===== src/rtl/decode_stage_if.sv =====
// decode_stage_if: bundles the fetch-side handshake, the decoded-output
// handshake and the return-address-stack status of decode_stage.
//   master : the environment (fetch, PC logic, ALU stage). It drives
//            in_valid/instr/pc/zero_flag/flush/out_ready.
//   slave  : decode_stage itself. It drives in_ready and every decoded
//            output.
// Widths follow the same parameters as decode_stage and must be overridden
// to identical values on both.
interface decode_stage_if #(
  parameter int PC_WIDTH          = 5,
  parameter int OPCODE_WIDTH      = 6,
  parameter int VALUE_WIDTH       = 8,
  parameter int INSTRUCTION_WIDTH = 40,
  parameter int RAS_DEPTH         = 4
);
  localparam int CNT_W = $clog2(RAS_DEPTH) + 1;

  logic                         in_valid;
  logic                         in_ready;
  logic [INSTRUCTION_WIDTH-1:0] instr;
  logic [PC_WIDTH-1:0]          pc;
  logic                         zero_flag;
  logic                         flush;
  logic                         out_valid;
  logic                         out_ready;
  logic [OPCODE_WIDTH-1:0]      op_code;
  logic [VALUE_WIDTH-1:0]       source1;
  logic [VALUE_WIDTH-1:0]       source2;
  logic [VALUE_WIDTH-1:0]       destination;
  logic [1:0]                   source1_choice;
  logic [1:0]                   source2_choice;
  logic [1:0]                   destination_choice;
  logic                         jmp;
  logic                         cal;
  logic                         ret;
  logic                         push;
  logic                         pop;
  logic                         redirect;
  logic [PC_WIDTH-1:0]          redirect_target;
  logic [CNT_W-1:0]             ras_count;
  logic                         ras_overflow;
  logic                         ras_underflow;

  modport master (
    output in_valid, instr, pc, zero_flag, flush, out_ready,
    input  in_ready, out_valid, op_code, source1, source2, destination,
           source1_choice, source2_choice, destination_choice,
           jmp, cal, ret, push, pop, redirect, redirect_target,
           ras_count, ras_overflow, ras_underflow
  );

  modport slave (
    input  in_valid, instr, pc, zero_flag, flush, out_ready,
    output in_ready, out_valid, op_code, source1, source2, destination,
           source1_choice, source2_choice, destination_choice,
           jmp, cal, ret, push, pop, redirect, redirect_target,
           ras_count, ras_overflow, ras_underflow
  );
endinterface


===== src/rtl/decode_stage.sv =====
// decode_stage: registered instruction-decode stage with valid/ready
// handshake and a circular return-address stack (RAS).
// Ports:
//   clk    - rising-edge clock
//   rst_n  - synchronous active-low reset
//   bus    - decode_stage_if.slave: in_valid/in_ready/instr/pc/zero_flag/
//            flush in, out_valid/out_ready plus decoded fields, resolved
//            control (jmp/cal/ret/push/pop), redirect/redirect_target and
//            RAS status (ras_count, sticky ras_overflow/ras_underflow).
// Build option: DECODE_STAGE_RAS_EN enables the internal stack. Without it
// push/pop still pulse for an external stack, a taken return redirects to 0
// and the RAS status outputs are tied to 0.
module decode_stage #(
  parameter int PC_WIDTH          = 5,
  parameter int OPCODE_WIDTH      = 6,
  parameter int VALUE_WIDTH       = 8,
  parameter int INSTRUCTION_WIDTH = 40,
  parameter int RAS_DEPTH         = 4
) (
  input logic          clk,
  input logic          rst_n,
  decode_stage_if.slave bus
);
  localparam int PTR_W = $clog2(RAS_DEPTH);
  localparam int CNT_W = PTR_W + 1;

  localparam logic [OPCODE_WIDTH-1:0] OP_JMP     = OPCODE_WIDTH'('h20);
  localparam logic [OPCODE_WIDTH-1:0] OP_IF0JUMP = OPCODE_WIDTH'('h21);
  localparam logic [OPCODE_WIDTH-1:0] OP_IF1JUMP = OPCODE_WIDTH'('h22);
  localparam logic [OPCODE_WIDTH-1:0] OP_CALL    = OPCODE_WIDTH'('h23);
  localparam logic [OPCODE_WIDTH-1:0] OP_CAL0    = OPCODE_WIDTH'('h24);
  localparam logic [OPCODE_WIDTH-1:0] OP_CAL1    = OPCODE_WIDTH'('h25);
  localparam logic [OPCODE_WIDTH-1:0] OP_RET     = OPCODE_WIDTH'('h26);
  localparam logic [OPCODE_WIDTH-1:0] OP_RET0    = OPCODE_WIDTH'('h27);
  localparam logic [OPCODE_WIDTH-1:0] OP_RET1    = OPCODE_WIDTH'('h28);

  // Field extraction
  logic [OPCODE_WIDTH-1:0] f_op;
  logic [VALUE_WIDTH-1:0]  f_src1, f_src2, f_dst;
  logic [1:0]              f_c1, f_c2, f_cd;
  logic                    unused_instr_bits;

  assign f_op   = bus.instr[32 +: OPCODE_WIDTH];
  assign f_src1 = bus.instr[24 +: VALUE_WIDTH];
  assign f_src2 = bus.instr[16 +: VALUE_WIDTH];
  assign f_dst  = bus.instr[8 +: VALUE_WIDTH];
  assign f_c1   = bus.instr[5:4];
  assign f_c2   = bus.instr[3:2];
  assign f_cd   = bus.instr[1:0];
  assign unused_instr_bits = ^{bus.instr[INSTRUCTION_WIDTH-1:32+OPCODE_WIDTH],
                               bus.instr[7:6]};

  // Handshake
  logic out_valid_q;
  logic in_ready_int;
  logic accept;

  assign in_ready_int = ~bus.flush & (~out_valid_q | bus.out_ready);
  assign accept       = bus.in_valid & in_ready_int;
  assign bus.in_ready = in_ready_int;

  // Control resolution
  logic                c_jmp, c_cal, c_ret, c_push, c_pop;
  logic [PC_WIDTH-1:0] c_target;
  logic [PC_WIDTH-1:0] ras_top;

  always_comb begin
    c_jmp  = 1'b0;
    c_cal  = 1'b0;
    c_ret  = 1'b0;
    c_push = 1'b0;
    c_pop  = 1'b0;
    case (f_op)
      OP_JMP:     c_jmp = 1'b1;
      OP_IF0JUMP: c_jmp = bus.zero_flag;
      OP_IF1JUMP: c_jmp = ~bus.zero_flag;
      OP_CALL: begin
        c_jmp  = 1'b1;
        c_cal  = 1'b1;
        c_push = 1'b1;
      end
      OP_CAL0: begin
        c_jmp  = bus.zero_flag;
        c_cal  = bus.zero_flag;
        c_push = bus.zero_flag;
      end
      OP_CAL1: begin
        c_jmp  = ~bus.zero_flag;
        c_cal  = ~bus.zero_flag;
        c_push = ~bus.zero_flag;
      end
      OP_RET: begin
        c_ret = 1'b1;
        c_pop = 1'b1;
      end
      OP_RET0: begin
        c_ret = bus.zero_flag;
        c_pop = bus.zero_flag;
      end
      OP_RET1: begin
        c_ret = ~bus.zero_flag;
        c_pop = ~bus.zero_flag;
      end
      default: ;
    endcase

    c_target = '0;
    if (c_ret) begin
      c_target = ras_top;
    end else if (c_jmp) begin
      c_target = f_src1[PC_WIDTH-1:0];
    end
  end

`ifdef DECODE_STAGE_RAS_EN
  // Return-address stack. ras_sp is the next write slot; being a power-of-two
  // wide pointer it wraps on its own, so a push when full simply overwrites
  // the oldest entry while ras_cnt saturates at RAS_DEPTH.
  logic [PC_WIDTH-1:0] ras_mem [RAS_DEPTH];
  logic [PTR_W-1:0]    ras_sp;
  logic [CNT_W-1:0]    ras_cnt;
  logic                ras_ovf, ras_udf;

  assign ras_top = (ras_cnt == '0) ? '0 : ras_mem[ras_sp - PTR_W'(1)];

  always_ff @(posedge clk) begin
    if (!rst_n) begin
      ras_sp  <= '0;
      ras_cnt <= '0;
      ras_ovf <= 1'b0;
      ras_udf <= 1'b0;
    end else if (accept) begin
      if (c_push) begin
        ras_sp <= ras_sp + PTR_W'(1);
        if (ras_cnt == CNT_W'(RAS_DEPTH)) begin
          ras_ovf <= 1'b1;
        end else begin
          ras_cnt <= ras_cnt + CNT_W'(1);
        end
      end else if (c_pop) begin
        if (ras_cnt == '0) begin
          ras_udf <= 1'b1;
        end else begin
          ras_sp  <= ras_sp - PTR_W'(1);
          ras_cnt <= ras_cnt - CNT_W'(1);
        end
      end
    end
  end

  // Entries need no reset: they are only read while ras_cnt is non-zero.
  always_ff @(posedge clk) begin
    if (rst_n && accept && c_push) begin
      ras_mem[ras_sp] <= bus.pc + PC_WIDTH'(1);
    end
  end

  assign bus.ras_count     = ras_cnt;
  assign bus.ras_overflow  = ras_ovf;
  assign bus.ras_underflow = ras_udf;
`else
  logic unused_pc;

  assign ras_top           = '0;
  assign unused_pc         = ^bus.pc;
  assign bus.ras_count     = '0;
  assign bus.ras_overflow  = 1'b0;
  assign bus.ras_underflow = 1'b0;
`endif

  // Output register
  logic [OPCODE_WIDTH-1:0] op_q;
  logic [VALUE_WIDTH-1:0]  src1_q, src2_q, dst_q;
  logic [1:0]              c1_q, c2_q, cd_q;
  logic                    jmp_q, cal_q, ret_q, push_q, pop_q, redirect_q;
  logic [PC_WIDTH-1:0]     target_q;

  always_ff @(posedge clk) begin
    if (!rst_n) begin
      out_valid_q <= 1'b0;
      op_q        <= '0;
      src1_q      <= '0;
      src2_q      <= '0;
      dst_q       <= '0;
      c1_q        <= '0;
      c2_q        <= '0;
      cd_q        <= '0;
      jmp_q       <= 1'b0;
      cal_q       <= 1'b0;
      ret_q       <= 1'b0;
      push_q      <= 1'b0;
      pop_q       <= 1'b0;
      redirect_q  <= 1'b0;
      target_q    <= '0;
    end else if (bus.flush) begin
      out_valid_q <= 1'b0;
    end else if (accept) begin
      out_valid_q <= 1'b1;
      op_q        <= f_op;
      src1_q      <= f_src1;
      src2_q      <= f_src2;
      dst_q       <= f_dst;
      c1_q        <= f_c1;
      c2_q        <= f_c2;
      cd_q        <= f_cd;
      jmp_q       <= c_jmp;
      cal_q       <= c_cal;
      ret_q       <= c_ret;
      push_q      <= c_push;
      pop_q       <= c_pop;
      redirect_q  <= c_jmp | c_ret;
      target_q    <= c_target;
    end else if (bus.out_ready) begin
      out_valid_q <= 1'b0;
    end
  end

  assign bus.out_valid          = out_valid_q;
  assign bus.op_code            = op_q;
  assign bus.source1            = src1_q;
  assign bus.source2            = src2_q;
  assign bus.destination        = dst_q;
  assign bus.source1_choice     = c1_q;
  assign bus.source2_choice     = c2_q;
  assign bus.destination_choice = cd_q;
  assign bus.jmp                = jmp_q;
  assign bus.cal                = cal_q;
  assign bus.ret                = ret_q;
  assign bus.push               = push_q;
  assign bus.pop                = pop_q;
  assign bus.redirect           = redirect_q;
  assign bus.redirect_target    = target_q;
endmodule


===== src/flat_wrapper.sv =====
// flat-port wrapper written by rule: the top's interface ports become plain ports
module decode_stage_flat 
#(
  parameter int PC_WIDTH          = 5,
  parameter int OPCODE_WIDTH      = 6,
  parameter int VALUE_WIDTH       = 8,
  parameter int INSTRUCTION_WIDTH = 40,
  parameter int RAS_DEPTH         = 4
)
  (clk, rst_n, bus_in_valid, bus_instr, bus_pc, bus_zero_flag, bus_flush, bus_out_ready, bus_in_ready, bus_out_valid, bus_op_code, bus_source1, bus_source2, bus_destination, bus_source1_choice, bus_source2_choice, bus_destination_choice, bus_jmp, bus_cal, bus_ret, bus_push, bus_pop, bus_redirect, bus_redirect_target, bus_ras_count, bus_ras_overflow, bus_ras_underflow);
  decode_stage_if #(.PC_WIDTH(PC_WIDTH), .OPCODE_WIDTH(OPCODE_WIDTH), .VALUE_WIDTH(VALUE_WIDTH), .INSTRUCTION_WIDTH(INSTRUCTION_WIDTH), .RAS_DEPTH(RAS_DEPTH)) bus_i ();
  input logic clk;
  input logic rst_n;
  input wire logic [$bits(bus_i.in_valid)-1:0] bus_in_valid;
  input wire logic [$bits(bus_i.instr)-1:0] bus_instr;
  input wire logic [$bits(bus_i.pc)-1:0] bus_pc;
  input wire logic [$bits(bus_i.zero_flag)-1:0] bus_zero_flag;
  input wire logic [$bits(bus_i.flush)-1:0] bus_flush;
  input wire logic [$bits(bus_i.out_ready)-1:0] bus_out_ready;
  output wire logic [$bits(bus_i.in_ready)-1:0] bus_in_ready;
  output wire logic [$bits(bus_i.out_valid)-1:0] bus_out_valid;
  output wire logic [$bits(bus_i.op_code)-1:0] bus_op_code;
  output wire logic [$bits(bus_i.source1)-1:0] bus_source1;
  output wire logic [$bits(bus_i.source2)-1:0] bus_source2;
  output wire logic [$bits(bus_i.destination)-1:0] bus_destination;
  output wire logic [$bits(bus_i.source1_choice)-1:0] bus_source1_choice;
  output wire logic [$bits(bus_i.source2_choice)-1:0] bus_source2_choice;
  output wire logic [$bits(bus_i.destination_choice)-1:0] bus_destination_choice;
  output wire logic [$bits(bus_i.jmp)-1:0] bus_jmp;
  output wire logic [$bits(bus_i.cal)-1:0] bus_cal;
  output wire logic [$bits(bus_i.ret)-1:0] bus_ret;
  output wire logic [$bits(bus_i.push)-1:0] bus_push;
  output wire logic [$bits(bus_i.pop)-1:0] bus_pop;
  output wire logic [$bits(bus_i.redirect)-1:0] bus_redirect;
  output wire logic [$bits(bus_i.redirect_target)-1:0] bus_redirect_target;
  output wire logic [$bits(bus_i.ras_count)-1:0] bus_ras_count;
  output wire logic [$bits(bus_i.ras_overflow)-1:0] bus_ras_overflow;
  output wire logic [$bits(bus_i.ras_underflow)-1:0] bus_ras_underflow;
  assign bus_i.in_valid = bus_in_valid;
  assign bus_i.instr = bus_instr;
  assign bus_i.pc = bus_pc;
  assign bus_i.zero_flag = bus_zero_flag;
  assign bus_i.flush = bus_flush;
  assign bus_i.out_ready = bus_out_ready;
  assign bus_in_ready = bus_i.in_ready;
  assign bus_out_valid = bus_i.out_valid;
  assign bus_op_code = bus_i.op_code;
  assign bus_source1 = bus_i.source1;
  assign bus_source2 = bus_i.source2;
  assign bus_destination = bus_i.destination;
  assign bus_source1_choice = bus_i.source1_choice;
  assign bus_source2_choice = bus_i.source2_choice;
  assign bus_destination_choice = bus_i.destination_choice;
  assign bus_jmp = bus_i.jmp;
  assign bus_cal = bus_i.cal;
  assign bus_ret = bus_i.ret;
  assign bus_push = bus_i.push;
  assign bus_pop = bus_i.pop;
  assign bus_redirect = bus_i.redirect;
  assign bus_redirect_target = bus_i.redirect_target;
  assign bus_ras_count = bus_i.ras_count;
  assign bus_ras_overflow = bus_i.ras_overflow;
  assign bus_ras_underflow = bus_i.ras_underflow;
  decode_stage #(.PC_WIDTH(PC_WIDTH), .OPCODE_WIDTH(OPCODE_WIDTH), .VALUE_WIDTH(VALUE_WIDTH), .INSTRUCTION_WIDTH(INSTRUCTION_WIDTH), .RAS_DEPTH(RAS_DEPTH)) u_core (.clk(clk), .rst_n(rst_n), .bus(bus_i));
endmodule

===== config.mk =====
export PLATFORM = ihp-sg13g2
export DESIGN_NAME = decode_stage_flat
export DESIGN_NICKNAME = d
export VERILOG_FILES = /design/src/rtl/decode_stage_if.sv /design/src/rtl/decode_stage.sv /design/src/flat_wrapper.sv
export SDC_FILE = /design/constraint.sdc
export NUM_CORES = 1
export LEC_CHECK = 0
export BUFFER_PORTS_ARGS = -buffer_cell sg13g2_buf_2
export CAP_MARGIN = 20
export CORE_ASPECT_RATIO = 1.75
export CORE_MARGIN = 22
export CORE_UTILIZATION = 45
export CTS_BUF_LIST = sg13g2_buf_4
export DETAILED_ROUTE_END_ITERATION = 16
export PLACE_DENSITY = 0.87
export SLEW_MARGIN = 10
export SYNTH_ARGS = -nofsm -noshare
export SYNTH_HDL_FRONTEND = slang
export SYNTH_SLANG_ARGS = --single-unit

===== constraint.sdc =====
create_clock -name clk -period 0.8 [get_ports clk]
set_input_delay 0.08 -clock clk [delete_from_list [all_inputs] [get_ports clk]]
set_output_delay 0.08 -clock clk [all_outputs]
set_load 0.02 [all_outputs]

After elaboration in Yosys (flattened, before gate mapping):

Index checks and enable logic that the tools add are counted.

* bits in registers: 46
* input bits: 51

* equal/unequal tests: 9
* multiplexer cells: 7
* bitwise gates (word level): 8
* reduce and logical (&&, ||, !) cells: 6

Operators by type and width (count)
* $eq 6x6->1 const B: 9
* $mux 5: 2
* $pmux 1 s3: 3
* $reduce_or 2->1: 4
* $not 1->1: 4
* $and 1x1->1: 2
* $mux 1: 2
* $or 1x1->1: 2
* $reduce_and 2->1: 1
* $reduce_bool 2->1: 1

Depth between registers and ports, before layout:

Gate-level depths: netlist of the first run.

* depth after elaboration: 5
* gate-level depth with buffers: 6
* gate-level depth less buffers: 4

Worst setup path before layout of the first run:

Ideal clock, no wire load.

* kind: reg2reg
* start point: register u_core.out_valid_q, in the netlist u_core.bus.out_valid
* end point: register u_core.dst_q[7], in the netlist u_core.bus.destination[7]
* setup time: 126 ps
* arrival time: 844 ps
* data required time: 674 ps
* path slack: -170 ps
* stages on the path, launching flop included: 7
* buffers on the path: 2
* cell sequence: dfrbpq_1 nor2b_2 or2_1 buf_2 buf_2 nand2_1 a21oi_1

* word-level cells in the longest chain between the ends: 5

RTL lines
* start: declaration: RTL line decode_stage.sv:54 `logic out_valid_q;`
* start signal: assignment: RTL line decode_stage.sv:180 `out_valid_q <= 1'b0;`
* start signal: assignment: RTL line decode_stage.sv:196 `out_valid_q <= 1'b0;`
* start signal: assignment: RTL line decode_stage.sv:198 `out_valid_q <= 1'b1;`
* $not 1->1: RTL line decode_stage.sv:58 `assign in_ready_int = ~bus.flush & (~out_valid_q | bus.out_ready);`
* $or 1x1->1: RTL line decode_stage.sv:58
* $and 1x1->1: RTL line decode_stage.sv:58
* $and 1x1->1: RTL line decode_stage.sv:59 `assign accept = bus.in_valid & in_ready_int;`
* $reduce_and 2->1 (no line)
* end signal: assignment: RTL line decode_stage.sv:202 `dst_q <= f_dst;`
* end: declaration: RTL line decode_stage.sv:173 `logic [VALUE_WIDTH-1:0] src1_q, src2_q, dst_q;`

No other way between the ends.
A chain may end at the register's enable or synchronous reset.

Worst setup path in the final report of the first run:

* start point: register u_core.out_valid_q, in the netlist u_core.bus.out_valid
* end point: register u_core.target_q[3], in the netlist u_core.bus.redirect_target[3]

* word-level cells in the longest chain between the ends: 5

RTL lines
* $not 1->1: RTL line decode_stage.sv:58
* $or 1x1->1: RTL line decode_stage.sv:58
* $and 1x1->1: RTL line decode_stage.sv:58
* $and 1x1->1: RTL line decode_stage.sv:59
* $reduce_and 2->1 (no line)
* end signal: assignment: RTL line decode_stage.sv:212 `target_q <= c_target;`
* end: declaration: RTL line decode_stage.sv:176 `logic [PC_WIDTH-1:0] target_q;`

No other way between the ends.

==> results of run 1 <==
==> worst max-delay path, delay by kind of cell, from the launching register on <==
kind / cells / cell delay (ns)
buf+inv: 3 / 0.30
simple gates: 3 / 0.32
compound gates: 1 / 0.05
flops: 1 / 0.19
==> kinds of logic (layout without fill, tap and decap cells) <==
kind of cell / Yosys count / after routing / share of synthesized area, %
AO/OA/AOI/OAI: 53 / 53 / 12.6
XOR/XNOR: 1 / 1 / 0.366
buffers and inverters: 29 / 174 / 7.54
flip-flops: 46 / 46 / 56.8
multiplexers: 1 / 1 / 0.457
other: 2 / 51 / 0.366
AND/OR/NAND/NOR: 110 / 110 / 21.9
==> routing by layer <==
layer | GRT usage (%) | wire length [um]
Metal2 | 22.1 | 7150
Metal3 | 8.32 | 3700
Metal4 | 0 | 419
Metal5 | 0 | 0
==> worst paths after layout <==
path / end / from / slack [ns] / cells past startpoint
setup / recovery: u_core.bus.redirect_target[3] / u_core.bus.out_valid / -0.20 / 7
hold / removal: u_core.bus.source2[4] / bus_instr[20] / 0.02 / 3
hold reg to reg: u_core.bus.op_code[2] / u_core.bus.op_code[2] / 0.30 / 2
setup reg to reg: u_core.bus.redirect_target[3] / u_core.bus.out_valid / -0.20 / 7
==> cell usage after synthesis, types with 2 or more instances <==
cell type  count
nand2b_1       3
buf_1         12
a221oi_1       3
nand3b_1       2
buf_8          2
dfrbpq_1      46
nor2b_1        2
buf_4          2
nand3_1       11
nand2_1       80
and2_1         2
nor3_1         2
inv_1          5
buf_2          7
nor2_1         4
a21oi_1       39
o21ai_1       10
==> flip-flops by register name, indices dropped and copies added (netlist names) <==
signal,cells
u_core.bus.source2,8
u_core.bus.source1_choice,2
u_core.bus.op_code,6
u_core.bus.redirect,1
u_core.bus.source2_choice,2
u_core.bus.redirect_target,5
u_core.bus.push,1
u_core.bus.ret,1
u_core.bus.out_valid,1
u_core.bus.source1,8
u_core.bus.jmp,1
u_core.bus.destination,8
u_core.bus.destination_choice,2
==> cell type report <==
cell class	instances	area share (%)
clock buffers	9	2.00
clock inverters	7	0.583
inverters	5	0.417
multi-input cells	165	26.9
flip-flops and latches	46	34.5
tie cells	51	5.67
repair buffers	153	29.9
==> timing repair <==
item,in CTS,in global routing
endpoints found under the setup margin,46,47
gates resized for setup,8,75
hold endpoints to repair,0,7
hold buffers,0,7
pin swaps,5,15
setup buffers,4,6
gates cloned,0,0
==> cell usage in the layout (no fill, tap or decap), types with 5 or more instances in the layout <==
cell / instances
dfrbpq_1: 45
tielo: 5
inv_1: 12
dlygate4sd3_1: 7
buf_1: 24
nand3_1: 11
tiehi: 46
a21oi_1: 6
a21oi_2: 33
buf_8: 15
nand2_1: 36
buf_2: 96
buf_4: 11
o21ai_1: 10
nand2_2: 44
buf_16: 9
==> power by group through the flow <==
stage | combinational, uW | sequential, uW | clock, uW
after floorplan | 280 | 3320 | 0
after global placement | 511 | 3280 | 0
after detailed placement | 527 | 3280 | 0
after CTS | 551 | 3240 | 993
after global routing | 782 | 3240 | 1080
final | 736 | 3240 | 978
==> through the flow <==
stage	setup slack (ns)	hold slack, ns	util [%]
finish	-0.203	0.0169	76.5
global route	-0.246	-0.00207	76.5
CTS	-0.181	0.00242	67.7
detailed placement	-0.169	0.260	64.7
global placement	-0.117	0.254	64.7
floorplan	-0.142	0.139	-
==> flow_summary.yaml, run 1 <==
die:
  die_y_um: 168
  core_um2: 8530
  ios: 105
  die_w_um: 115
  die-area_um2: 19300
  start_util_pct: 46.5
  rows: 32
  tap_cells: 0
clock_network:
  path_clk_slew_ns: 0.05
  clock_sinks: 46
  cts_max_level: 3
  clk_latency_ns: 0.24
  root_buffer: "buf_4"
  cts_buffer_depth: 2
  cts_tree: "done"
  cts_inserted_buffers: 9
synthesis:
  seq_area_frac_synth_pct: 56.8
  netlist_instances: 242
  avgSynthCellArea_um2: 16.4
  synthDominantCellAreaShare_pct: 56.8
  synth_seq_cells: 46
  synthFlopType: "dfrbpq_1"
  yosys.area.top_type: "dfrbpq_1"
  synthTopCellsByArea: "dfrbpq_1, nand2_1, a21oi_1, nand3_1, o21ai_1"
  ys_types: 27
  ys_warn_count: 1
  syn-cell-area_um2: 3970
final_layout:
  drive_gt1_share_pct: 49.3
  final_cells: 436
  nFillCells: 338
  area.growth.synth_to_final_pct: 64.5
  regArea_um2: 2260
  multi_input_area_um2: 1760
  nNetsFinal: 482
  final_cell_area_um2: 6530
  diodes: 0
power:
  cellPowerDensity_nw_per_um2: 758
  switching_share_pct: 19.0
  p_comb_share_pct: 14.9
  totalPowerFinal_uw: 4950
  power.internal_uw: 4010
  clockPowerShare_pct: 19.8
  vdd_ir_drop_max_uv: 9190
  power_frac_seq_pct: 65.4
  p_sw_uw: 939
  p_leak_uw: 0.189
place:
  gp_congestion: 0.535
  placed_area_um2: 5520
  hpwl_um: 8150
  io_buffers: 90
  dp.cells: 404
timing:
  rsz0062_at_grt: "true"
  hold_viol: 0
  drv_fanout: 0
  setup_tns_ns: -7.73
  fmax_ghz: 0.997
  tightest_slew_ns: 0.250
  skew_ns: 0.00958
  slew_viol_final: 0
  finalCritPeriodShare_pct: 125
  setup_ws_ns: -0.203
  min_period_ns: 1.00
  setup_viol: 46
  slew_headroom_pct: 90.0
grt:
  grt_pass1_wl_um: 14500
  gr-total-overflow: 0
  grt_use_total_pct: 7.25
  grt_antenna_before_repair: 0
  grt_max_degree: 9
  grt_pass1_vias: 2054
route:
  firstDrtPassIters: 4
  drc: 0
  routed_wl_um: 11300
  drtIter0Drc: 141
  drt-vias-per-instance: 5.19
  vias: 2264
  wl_per_cell_um: 25.8
  route.antenna.remaining_nets: 0
critical_path:
  max_stage_delay_ns: 0.19
  crit_type: "reg -> reg"
  path_cells: "nor2b_2 -> buf_1 -> or2_1 -> buf_8 -> buf_16 -> nand3_1 -> o21ai_1"
  cp_slowest_cell: "dfrbpq_2"
  critPathRequiredTime_ns: 0.90
  arrival_ns: 1.11
  worst-path-max-fanout: 8
  worstSetupEndpointType: "register"
  crit_path_start_kind: "register"
outcome:
  status: "finished with violations"
  violations: "setup timing"
min_path:
  hold_class: "in -> reg"
run:
  max_cap_violations: 0
Note: power is estimated with default switching activity, not from simulation.
==> inputs of run 2 (changes only) <==
--- a/config.mk
+++ b/config.mk
@@ -9,10 +9,9 @@
 export CAP_MARGIN = 20
 export CORE_ASPECT_RATIO = 1.75
 export CORE_MARGIN = 22
-export CORE_UTILIZATION = 45
-export CTS_BUF_LIST = sg13g2_buf_4
+export CORE_UTILIZATION = 44
 export DETAILED_ROUTE_END_ITERATION = 16
-export PLACE_DENSITY = 0.87
+export PLACE_DENSITY = 0.86
 export SLEW_MARGIN = 10
 export SYNTH_ARGS = -nofsm -noshare
 export SYNTH_HDL_FRONTEND = slang
==> run 2 against run 1 <==
  * The flow still finishes with violations (setup timing)
  * Clock power barely moved
  * Critical path depth increased by 1
  * Hold slack better by 0.0052 ns
  * Maximum frequency up 4.2%
  * Critical path type unchanged
  * Highest routed layer unchanged
==> flow_summary.yaml, run 2 (synthesis gave the netlist of run 1 again) <==
route:
  dr_wl_metal4_um: 349
  firstDrtPassIters: 4
  vias: 2181
  metal2Wirelength_um: 6630
  routed-wl-metal3_um: 3510
  drtIter0Drc: 70
  wl_per_cell_um: 24.5
  drc: 0
  route.antenna.remaining_nets: 0
  highest_layer: "Metal4"
  drt-vias-per-instance: 5.10
  routed_wl_um: 10500
final_layout:
  diodes: 0
  nFillCells: 409
  nNetsFinal: 474
  drive_gt1_share_pct: 53.5
  final_cell_area_um2: 6480
  final_cell_mix: "buf_2, nand2_2, tiehi, dfrbpq_1, a21oi_2"
  area.growth.synth_to_final_pct: 63.1
  final_common_cell: "buf_2"
critical_path:
  worst-path-max-fanout: 6
  crit_path_start_kind: "register"
  critPathRequiredTime_ns: 0.90
  max_stage_delay_ns: 0.19
  worstSetupEndpointType: "register"
  r2r_cells: 8
  path_cells: "nor2b_2 -> buf_1 -> nor2_2 -> buf_8 -> buf_8 -> buf_16 -> nand2_2 -> a21oi_2"
  worstReg2RegStart: "u_core.bus.out_valid"
  cp_slowest_cell: "dfrbpq_2"
  crit_top_cell: "buf_8"
  crit_start: "u_core.bus.out_valid"
  arrival_ns: 1.06
  crit_type: "reg -> reg"
place:
  dp_slack_ns: -0.156
  placed_area_um2: 5410
  io_buffers: 90
  hpwl_um: 8130
  gp_congestion: 0.538
grt:
  gr-total-overflow: 0
  grt_antenna_before_repair: 0
  grt_max_degree: 9
  grt_use_total_pct: 7.34
  grt_pass1_vias: 2158
  grt_pass1_wl_um: 15400
timing:
  setup_viol: 46
  holdWs_ns: 0.0221
  min_period_ns: 0.962
  rsz0062_at_grt: "true"
  skew_ns: 0.00398
  hold_viol: 0
  setup_tns_ns: -5.46
  finalCritPeriodShare_pct: 120
  slew_viol_final: 0
  tightest_slew_ns: 0.265
  fmax_ghz: 1.04
  drv_fanout: 0
  setup_ws_ns: -0.162
  slew_headroom_pct: 89.4
power:
  clockPowerShare_pct: 20.3
  p_comb_share_pct: 14.3
  cellPowerDensity_nw_per_um2: 766
  totalPowerFinal_uw: 4960
  p_leak_uw: 0.206
  power.internal_uw: 4050
  switching_share_pct: 18.4
  power_frac_seq_pct: 65.4
  p_sw_uw: 912
  vdd_ir_drop_max_uv: 12100
die:
  tap_cells: 0
  die_y_um: 170
  start_util_pct: 44.5
  die-area_um2: 19600
  rows: 33
  core_um2: 8920
  die_w_um: 116
  ios: 105
min_path:
  holdCritStartpoint: "bus_instr[11]"
  hold-path-cell-count: 3
  hold_class: "in -> reg"
clock_network:
  cts_tree: "done"
  root_buffer: "buf_4"
  cts_inserted_buffers: 9
  cts_max_level: 3
  clock_sinks: 46
  cts_buffer_depth: 2
  clk_latency_ns: 0.23
  path_clk_slew_ns: 0.05
run:
  max_cap_violations: 0
outcome:
  violations: "setup timing"
  status: "finished with violations"
## run 2: worst paths after layout
kind / slack (ns) / to
max: -0.16 / u_core.bus.destination[7]
min: 0.02 / u_core.bus.destination[3]
max reg2reg: -0.16 / u_core.bus.destination[7]
min reg2reg: 0.29 / u_core.bus.redirect_target[2]
## run 2: power by group through the flow
stage                     sequential [uW]  clock [uW]  combinational [uW]
final                                3240        1010                 710
after global routing                 3240        1130                 760
after CTS                            3240        1040                 669
after detailed placement             3280           0                 496
after global placement               3280           0                 484
after floorplan                      3320           0                 280
## run 2: metrics by stage
stage                     cells  util, %
after floorplan             291        -
after global placement      400     60.7
after detailed placement    400     60.7
after CTS                   422     71.0
after global routing        428     72.6
final                       428     72.6
## run 2: cell type report
| type | instances | area [um^2] | share of cell area, % |
|---|---|---|---|
| clock inverters | 2 | 10.9 | 0.168 |
| clock buffers | 14 | 167 | 2.58 |
| multi-input cells | 165 | 1840 | 28.4 |
| tie cells | 51 | 370 | 5.72 |
| repair buffers | 145 | 1810 | 27.9 |
| flip-flops and latches | 46 | 2260 | 34.8 |
| inverters | 5 | 27.2 | 0.420 |
## run 2: metal layers
metal,up-vias,track usage [%]
Metal1,1150,-
Metal2,982,23.0
Metal3,49,8.24
Metal4,0,0.346
Metal5,-,0
## run 2: critical path: cells and delay by family (launching register included)
kind                   cells  cell delay [ns]
buffers and inverters      4             0.34
AOI/OAI and AO/OA          1             0.07
and+or+nand+nor            3             0.24
DFF                        1             0.19
## run 2: what timing repair did
item / in CTS / in global routing
hold buffers: 1 / 6
hold endpoints to repair: 1 / 6
setup buffers: 6 / 0
pin swaps: 37 / 12
resized for setup: 91 / 9
endpoints found under the setup margin: 46 / 46
